$ cat src/rtl/pdm_tx_pkg.sv
// Shared widths and constants for the PDM audio transmit path.
package pdm_tx_pkg;

  localparam int unsigned PCM_W      = 16;
  localparam int unsigned ACC_W      = 17;
  localparam int unsigned UNDERRUN_W = 8;

  typedef logic [PCM_W-1:0] pcm_t;

  localparam pcm_t OFFSET = 16'h8000;

  // Signed two's complement to offset binary: -32768 -> 0, 0 -> 0x8000, 32767 -> 0xFFFF.
  function automatic pcm_t to_offset(pcm_t sample);
    return sample ^ OFFSET;
  endfunction

endpackage

$ cat src/rtl/pdm_audio_tx_if.sv
// PCM sample stream with valid/ready handshake.
interface pdm_audio_tx_if;
  import pdm_tx_pkg::*;

  pcm_t s_data;
  logic s_valid;
  logic s_ready;

  modport master (output s_data, output s_valid, input s_ready);
  modport slave (input s_data, input s_valid, output s_ready);

endinterface

$ cat src/rtl/sync_fifo.sv
// Single-clock FIFO with occupancy count; DEPTH must be a power of two.
module sync_fifo #(
  parameter int unsigned WIDTH = 16,
  parameter int unsigned DEPTH = 4,
  localparam int unsigned AW   = $clog2(DEPTH)
) (
  input  logic             clk,
  input  logic             reset_n,
  input  logic             push,
  input  logic             pop,
  input  logic [WIDTH-1:0] wdata,
  output logic [WIDTH-1:0] rdata,
  output logic             full,
  output logic             empty,
  output logic [AW:0]      count
);

  logic [WIDTH-1:0] mem_q [DEPTH];
  logic [AW-1:0]    wr_ptr_q, rd_ptr_q;
  logic [AW:0]      count_q;
  logic             do_push, do_pop;

  assign full    = (count_q == (AW+1)'(DEPTH));
  assign empty   = (count_q == '0);
  assign count   = count_q;
  assign rdata   = mem_q[rd_ptr_q];
  assign do_push = push && !full;
  assign do_pop  = pop && !empty;

  always_ff @(posedge clk) begin
    if (!reset_n) begin
      wr_ptr_q <= '0;
      rd_ptr_q <= '0;
      count_q  <= '0;
    end else begin
      if (do_push) wr_ptr_q <= wr_ptr_q + AW'(1);
      if (do_pop)  rd_ptr_q <= rd_ptr_q + AW'(1);
      unique case ({do_push, do_pop})
        2'b10:   count_q <= count_q + (AW+1)'(1);
        2'b01:   count_q <= count_q - (AW+1)'(1);
        default: count_q <= count_q;
      endcase
    end
  end

  always_ff @(posedge clk) begin
    if (do_push) mem_q[wr_ptr_q] <= wdata;
  end

endmodule

$ cat src/rtl/pdm_audio_tx.sv
// PCM-to-PDM transmitter: sample FIFO, bit-clock divider and first-order sigma-delta modulator.
module pdm_audio_tx
  import pdm_tx_pkg::*;
#(
  parameter int unsigned CLK_DIV    = 32,
  parameter int unsigned OSR        = 64,
  parameter int unsigned FIFO_DEPTH = 4,
  localparam int unsigned FILL_W    = $clog2(FIFO_DEPTH) + 1
) (
  input  logic                  clk,
  input  logic                  reset_n,
  input  logic                  en,
  pdm_audio_tx_if.slave         s,
  output logic                  pdm_data_o,
  output logic                  pdm_clk_o,
  output logic                  pdm_sd_o,
  output logic                  underrun,
  output logic [UNDERRUN_W-1:0] underrun_cnt,
  output logic [FILL_W-1:0]     fill
);

  localparam int unsigned DIV_W = $clog2(CLK_DIV);
  localparam int unsigned SMP_W = $clog2(OSR);

  logic [DIV_W-1:0]      div_cnt_q, div_cnt_d;
  logic [SMP_W-1:0]      smp_cnt_q, smp_cnt_d;
  pcm_t                  acc_q, cur_sample_q, sample;
  logic [ACC_W-1:0]      acc17;
  logic                  pdm_data_q, pdm_clk_q, pdm_clk_d, pdm_sd_q, underrun_q;
  logic [UNDERRUN_W-1:0] underrun_cnt_q;
  logic                  tick, load, push;
  logic                  fifo_full, fifo_empty;
  pcm_t                  fifo_rdata;

  assign s.s_ready = reset_n && !fifo_full;
  assign push      = s.s_valid && s.s_ready;

  sync_fifo #(
    .WIDTH (PCM_W),
    .DEPTH (FIFO_DEPTH)
  ) u_fifo (
    .clk     (clk),
    .reset_n (reset_n),
    .push    (push),
    .pop     (load),
    .wdata   (s.s_data),
    .rdata   (fifo_rdata),
    .full    (fifo_full),
    .empty   (fifo_empty),
    .count   (fill)
  );

  always_comb begin
    tick      = en && (div_cnt_q == DIV_W'(CLK_DIV - 1));
    load      = tick && (smp_cnt_q == '0);
    div_cnt_d = '0;
    if (en && !tick) div_cnt_d = div_cnt_q + DIV_W'(1);
    smp_cnt_d = smp_cnt_q;
    if (!en) begin
      smp_cnt_d = '0;
    end else if (tick) begin
      smp_cnt_d = (smp_cnt_q == SMP_W'(OSR - 1)) ? '0 : smp_cnt_q + SMP_W'(1);
    end
    // An empty FIFO at load time plays silence (PCM zero) rather than stalling the stream.
    sample    = load ? (fifo_empty ? '0 : fifo_rdata) : cur_sample_q;
    acc17     = {1'b0, acc_q} + {1'b0, to_offset(sample)};
    pdm_clk_d = en && (div_cnt_d < DIV_W'(CLK_DIV / 2));
  end

  always_ff @(posedge clk) begin
    if (!reset_n) begin
      div_cnt_q      <= '0;
      smp_cnt_q      <= '0;
      acc_q          <= '0;
      cur_sample_q   <= '0;
      pdm_data_q     <= 1'b0;
      pdm_clk_q      <= 1'b0;
      pdm_sd_q       <= 1'b0;
      underrun_q     <= 1'b0;
      underrun_cnt_q <= '0;
    end else begin
      div_cnt_q  <= div_cnt_d;
      smp_cnt_q  <= smp_cnt_d;
      pdm_clk_q  <= pdm_clk_d;
      pdm_sd_q   <= en;
      underrun_q <= load && fifo_empty;
      if (load && fifo_empty && (underrun_cnt_q != '1)) begin
        underrun_cnt_q <= underrun_cnt_q + UNDERRUN_W'(1);
      end
      if (!en) begin
        acc_q        <= '0;
        cur_sample_q <= '0;
        pdm_data_q   <= 1'b0;
      end else if (tick) begin
        acc_q      <= acc17[PCM_W-1:0];
        pdm_data_q <= acc17[ACC_W-1];
        if (load) cur_sample_q <= sample;
      end
    end
  end

  assign pdm_data_o   = pdm_data_q;
  assign pdm_clk_o    = pdm_clk_q;
  assign pdm_sd_o     = pdm_sd_q;
  assign underrun     = underrun_q;
  assign underrun_cnt = underrun_cnt_q;

endmodule

$ cat src/flat_wrapper.sv
// flat-port wrapper written by rule: the top's interface ports become plain ports
module pdm_audio_tx_flat import pdm_tx_pkg::*;
#(
  parameter int unsigned CLK_DIV    = 32,
  parameter int unsigned OSR        = 64,
  parameter int unsigned FIFO_DEPTH = 4,
  localparam int unsigned FILL_W    = $clog2(FIFO_DEPTH) + 1
)
  (clk, reset_n, en, pdm_data_o, pdm_clk_o, pdm_sd_o, underrun, underrun_cnt, fill, s_s_data, s_s_valid, s_s_ready);
  pdm_audio_tx_if s_i ();
  input  logic clk;
  input  logic reset_n;
  input  logic en;
  output logic pdm_data_o;
  output logic pdm_clk_o;
  output logic pdm_sd_o;
  output logic underrun;
  output logic [UNDERRUN_W-1:0] underrun_cnt;
  output logic [FILL_W-1:0] fill;
  input wire logic [$bits(s_i.s_data)-1:0] s_s_data;
  input wire logic [$bits(s_i.s_valid)-1:0] s_s_valid;
  output wire logic [$bits(s_i.s_ready)-1:0] s_s_ready;
  assign s_i.s_data = s_s_data;
  assign s_i.s_valid = s_s_valid;
  assign s_s_ready = s_i.s_ready;
  pdm_audio_tx #(.CLK_DIV(CLK_DIV), .OSR(OSR), .FIFO_DEPTH(FIFO_DEPTH)) u_core (.clk(clk), .reset_n(reset_n), .en(en), .s(s_i), .pdm_data_o(pdm_data_o), .pdm_clk_o(pdm_clk_o), .pdm_sd_o(pdm_sd_o), .underrun(underrun), .underrun_cnt(underrun_cnt), .fill(fill));
endmodule
$ cat config.mk
export PLATFORM = asap7
export DESIGN_NAME = pdm_audio_tx_flat
export DESIGN_NICKNAME = d
export VERILOG_FILES = /design/src/rtl/pdm_tx_pkg.sv /design/src/rtl/pdm_audio_tx_if.sv /design/src/rtl/sync_fifo.sv /design/src/rtl/pdm_audio_tx.sv /design/src/flat_wrapper.sv
export SDC_FILE = /design/constraint.sdc
export NUM_CORES = 1
export LEC_CHECK = 0
export BUFFER_PORTS_ARGS = -buffer_cell BUFx2_ASAP7_75t_R
export CAP_MARGIN = 20
export CELL_PAD_IN_SITES_DETAIL_PLACEMENT = 2
export CELL_PAD_IN_SITES_GLOBAL_PLACEMENT = 2
export CORE_UTILIZATION = 45
export CORNER = BC
export CTS_CLUSTER_DIAMETER = 20
export DETAILED_ROUTE_END_ITERATION = 10
export PLACE_DENSITY = 0.91
export SYNTH_ARGS = -nofsm -noshare
export SYNTH_HDL_FRONTEND = slang
export SYNTH_SLANG_ARGS = --single-unit
$ cat constraint.sdc
# times in ps, capacitances in fF
create_clock -name clk -period 1096 [get_ports clk]
set_input_delay 274 -clock clk [delete_from_list [all_inputs] [get_ports clk]]
set_output_delay 274 -clock clk [all_outputs]
set_load 1 [all_outputs]
## Word level (Yosys, flattened, before mapping)

Memory sizes are Yosys's and may differ from the RTL's. A register that Yosys moved wholly into a read port is not among the register bits.
Index checks and enable logic that the tools add are counted.
Widths: inputs -> output; s select.

- Bits of input ports: 20
- Output and inout bits: 16
- Memories kept: 1
- Logic and storage cells: 56
- Register bits after elaboration: 62
- Memory bits (writable): 64

Memories:

| memory | depth | bits a word | read ports | clocked after memory_dff | wr ports | line | RTL |
|---|---|---|---|---|---|---|---|
| u_core.u_fifo.mem_q | 4 | 16 | 1 | 1 | 1 | sync_fifo.sv:18 | `logic [WIDTH-1:0] mem_q [DEPTH];` |

- $lt $le $gt $ge: 1
- Bitwise logic cells: 1
- Muxes and demuxes: 9
- Add/subtract/negate cells: 8
- Reductions and logical operators: 18
- Equality and inequality tests: 6

Operator list:

| operator | number |
|---|---|
| $mux 16 | 2 |
| $add 16x16->17 | 1 |
| $logic_and 1x1->1 | 10 |
| $add 8x1->8 const B | 1 |
| $ne 8x8->1 const B | 1 |
| $add 6x1->6 const B | 1 |
| $eq 6x6->1 const B | 1 |
| $logic_not 6->1 | 1 |
| $mux 6 | 1 |
| $pmux 3 s2 | 1 |
| $add 5x1->5 const B | 1 |
| $eq 5x5->1 const B | 1 |
| $lt 5x5->1 const B | 1 |
| $mux 5 | 1 |
| $add 2x1->2 const B | 2 |
| $mux 2 | 2 |
| $reduce_and 2->1 | 2 |
| $add 3x1->3 const B | 1 |
| $eq 3x3->1 const B | 1 |
| $logic_not 1->1 | 3 |
| $logic_not 3->1 | 1 |
| $sub 3x1->3 const B | 1 |
| $eq 2x1->1 const B | 1 |
| $eq 2x2->1 const B | 1 |
| 3 further kinds | 4 |

## Depth between registers and ports, before layout

- Word-level depth: 7
- Gate-level depth with buffers: 14
- Depth with buffers taken out: 12

## Modules after synthesis

A second synthesis with hierarchy kept.

- Cell total of the unflattened synthesis: 810
- Area, all modules: 101.506 um^2

By module, submodules not included:

| module | times used | area an instance (um^2) | sequential area each (um^2) | cells an instance |
|---|---|---|---|---|
| pdm_audio_tx | 1 | 50.782 | 16.038 | 407 |
| sync_fifo | 1 | 50.724 | 21.287 | 403 |

## Worst setup path before layout

No wires, ideal clock.

- Kind: input to output
- From: input reset_n
- To: output s_s_ready
- Path buffers: 1
- Data arrival time: 304.0 ps
- Data required time: 822.0 ps
- Stages on the path: 2
- Path slack: 518.0 ps
- Cells stage by stage: OA21x2 -> BUFx2

- Word-level cells in the longest chain between the ends: 1

RTL lines:

| element | line | RTL |
|---|---|---|
| start: declaration | flat_wrapper.sv:12 | `input logic reset_n;` |
| $logic_and 1x1->1 | pdm_audio_tx.sv:35 | `assign s.s_ready = reset_n && !fifo_full;` |
| end: declaration | flat_wrapper.sv:22 | `output wire logic [$bits(s_i.s_ready)-1:0] s_s_ready;` |

Every way passes these cells.

## Worst setup path after layout

Ends and elaborated chain as after synthesis.

==> impl_metrics.json <==
{
  "synth_area_um2": 99.9,
  "ys_ff_latch": 128,
  "layout_setup_ws_ps": 474,
  "clock_latency_ps": 64,
  "yosysMostFrequentCell": "DFFHQNx1",
  "cts_hold_buf": 0,
  "cp_data_required_time_ps": 822,
  "fin_skew_ps": 4.77,
  "period_share": 0.568,
  "synthFlopType": "DFFHQNx1",
  "syn_avg_cell_area_um2": 0.130,
  "fin_util": 0.504,
  "setup_tns_ps": 0,
  "grt_max_degree": 54,
  "tritoncts": "done",
  "numPortBuffers": 35,
  "vdd_drop_max_v": 0.00157,
  "finalHoldViolations": 0,
  "drv_cap": 0,
  "slew_headroom": 0.252,
  "synth.area.top_cells": "DFFHQNx1 (37%), AO21x1 (8.2%), NOR2x1 (6.5%), NAND2x1 (5.0%), AND2x2 (4.2%)",
  "p_per_area_nw_per_um2": 4720,
  "clockBufferDepth": 2,
  "postRouteAntennaNets": 0,
  "m2_usage": 0.205,
  "antenna_cells": 0,
  "synth_top_area_cell": "DFFHQNx1",
  "place_hpwl_mm": 1.46,
  "dr_wl_m3_mm": 1.23,
  "synth_top_area_share": 0.374,
  "drive_gt1_frac": 0.319,
  "row_count": 54,
  "crit_top_cell": "BUFx2",
  "grt_usage": 0.0972,
  "via_per_inst": 7.42,
  "numCtsBuffers": 17,
  "ys_seq_area_frac": 0.374,
  "grt_pass1_wl_mm": 3.54,
  "max_freq_mhz": 1610,
  "multi_input_area_um2": 55.8,
  "critPathMaxFanout": 20,
  "dr_wl_m4_um": 100,
  "crit_slowest_cell": "BUFx2",
  "hold_class": "reg -> reg",
  "syn-num-nets": 790,
  "dieHeight_um": 16.9,
  "status": "complete, no violations",
  "setup_viol": 0,
  "fin_nets": 805,
  "fill_cells": 1350,
  "m2_length_um": 881,
  "max_stage_delay_ps": 31,
  "ys_warn_count": 1,
  "firstDrtPassIters": 4,
  "cp_cell_sequence": "BUFx2, OA21x2, BUFx2",
  "cts_setup_buffers": 0,
  "hold_end": "u_core.cur_sample_q[0]$_SDFFE_PN0P_",
  "dieArea_um2": 286,
  "p_leak_nw": 70.1,
  "whs_ps": 45.5,
  "min_period_ps": 622,
  "r2r_end": "u_core.acc_q[12]$_SDFFE_PN0P_",
  "start_util": 0.461,
  "via_count": 6718,
  "dr.first_iter.drc_count": 159,
  "min_from": "u_core.cur_sample_q[0]$_SDFFE_PN0P_",
  "wl_per_cell_um": 2.48,
  "clk_pin_slew_ps": 13,
  "cts.sinks": 128,
  "die_w_um": 16.9,
  "synth_cell_types": 45,
  "netlist_instances": 769,
  "slew_viol_final": 0,
  "core-area_um2": 217,
  "grt_setup_unrepaired": "false",
  "rrSetupSlack_ps": 648,
  "gp_congestion": 0.584,
  "post-place-ws_ps": 475,
  "tightest_slew_ps": 239,
  "top_usage_layer": "M3",
  "grt_pass1_vias": 6935,
  "drc": 0,
  "path_class": "in -> out",
  "cts_resized": 0,
  "r2r_cells": 12,
  "syn_to_final_growth_pct": 9.21,
  "cts-root-buf": "BUFx4",
  "grt_use_m3": 0.219,
  "synth_commonest_cells": "DFFHQNx1 (128), AO21x1 (94), NOR2x1 (74)",
  "grtUsagem4": 0.0237,
  "htreeDepth": 4,
  "start_kind": "input pin",
  "cp_data_arrival_time_ps": 348,
  "grt_overflow": 0,
  "drt-total-wl_mm": 2.25,
  "hold_depth": 2,
  "worstSetupEndpointType": "primary output",
  "async_reset_ff_frac": 0,
  "seqCellArea_um2": 37.3,
  "io_pins": 36
}
cells by family after synthesis:
group	share of synthesized area
adder cells (fa/ha/maj)	0.0191
AO/OA/AOI/OAI	0.246
buffers and inverters	0.0676
XOR/XNOR	0.0501
flip-flops	0.374
AND/OR/NAND/NOR	0.243
state kept, by name, indices dropped and copies added, names as in the netlist, named ones only:
| name | count |
|---|---|
| u_core.acc_q | 16 |
| u_core.cur_sample_q | 16 |
| u_core.div_cnt_q | 5 |
| u_core.pdm_clk_o | 1 |
| u_core.pdm_data_o | 1 |
| u_core.pdm_sd_o | 1 |
| u_core.smp_cnt_q | 6 |
| u_core.u_fifo.count | 3 |
| u_core.u_fifo.mem_q | 64 |
| u_core.u_fifo.rd_ptr_q | 2 |
| u_core.u_fifo.wr_ptr_q | 2 |
| u_core.underrun | 1 |
| u_core.underrun_cnt | 8 |
where the power goes:
part	internal, mW	switching [mW]
registers	0.211	0.0173
logic	0.0368	0.0276
clock network	0.136	0.0858
total	0.384	0.131
critical path, delay by kind of cell:
kind | cells | cell delay (ps)
buffers and inverters | 2 | 46
AOI/OAI and AO/OA | 1 | 27
how the worst max path moves through the flow:
stage | from | to | slack, ps | depth (start not counted)
5_1_grt | reset_n | s_s_ready | 471 | 3
3_5_place_dp | reset_n | s_s_ready | 475 | 3
4_1_cts | reset_n | s_s_ready | 474 | 3
6_report | reset_n | s_s_ready | 474 | 3
2_1_floorplan | reset_n | s_s_ready | 518 | 2
3_3_place_gp | reset_n | s_s_ready | 476 | 3
layout by cell type, fill, tap and decap left out, types with 4 or more instances in the layout:
| cell type | instances |
|---|---|
| AND2x2 | 48 |
| AND3x1 | 33 |
| AND4x1 | 8 |
| AO211x2 | 15 |
| AO21x1 | 94 |
| AO21x2 | 5 |
| AOI211x1 | 4 |
| AOI21x1 | 15 |
| BUFx10 | 16 |
| BUFx2 | 36 |
| DFFHQNx1 | 128 |
| INVx1 | 71 |
| MAJx2 | 13 |
| NAND2x1 | 57 |
| NAND3x1 | 4 |
| NOR2x1 | 74 |
| OA211x2 | 36 |
| OA21x2 | 19 |
| OAI21x1 | 14 |
| OR2x2 | 10 |
| OR3x1 | 17 |
| OR4x1 | 7 |
| XNOR2x2 | 21 |
| XOR2x2 | 8 |
area by class of cell:
class	instances	share of cell area
Sequential cell	128	0.342
Clock buffer	22	0.0457
Clock inverter	10	0.0147
Multi-Input combinational cell	527	0.512
Inverter	72	0.0290
Tap cell	108	0.0289
Timing Repair Buffer	38	0.0279
through the flow:
step                      power (mW)  cells  area, µm²
after floorplan                0.286    769       99.9
after global placement         0.293    871        102
after detailed placement       0.296    871        102
after CTS                      0.516    903        109
after global routing           0.527    905        109
final                          0.515    905        109
per-layer routing:
layer | share of wire | up-vias
M1 | - | 2630
M2 | 0.39 | 3842
M3 | 0.55 | 205
M4 | 0.044 | 41
M5 | 0.016 | 0
M6 | 0 | 0
M7 | 0 | -
(Power assumes the default switching activity.)
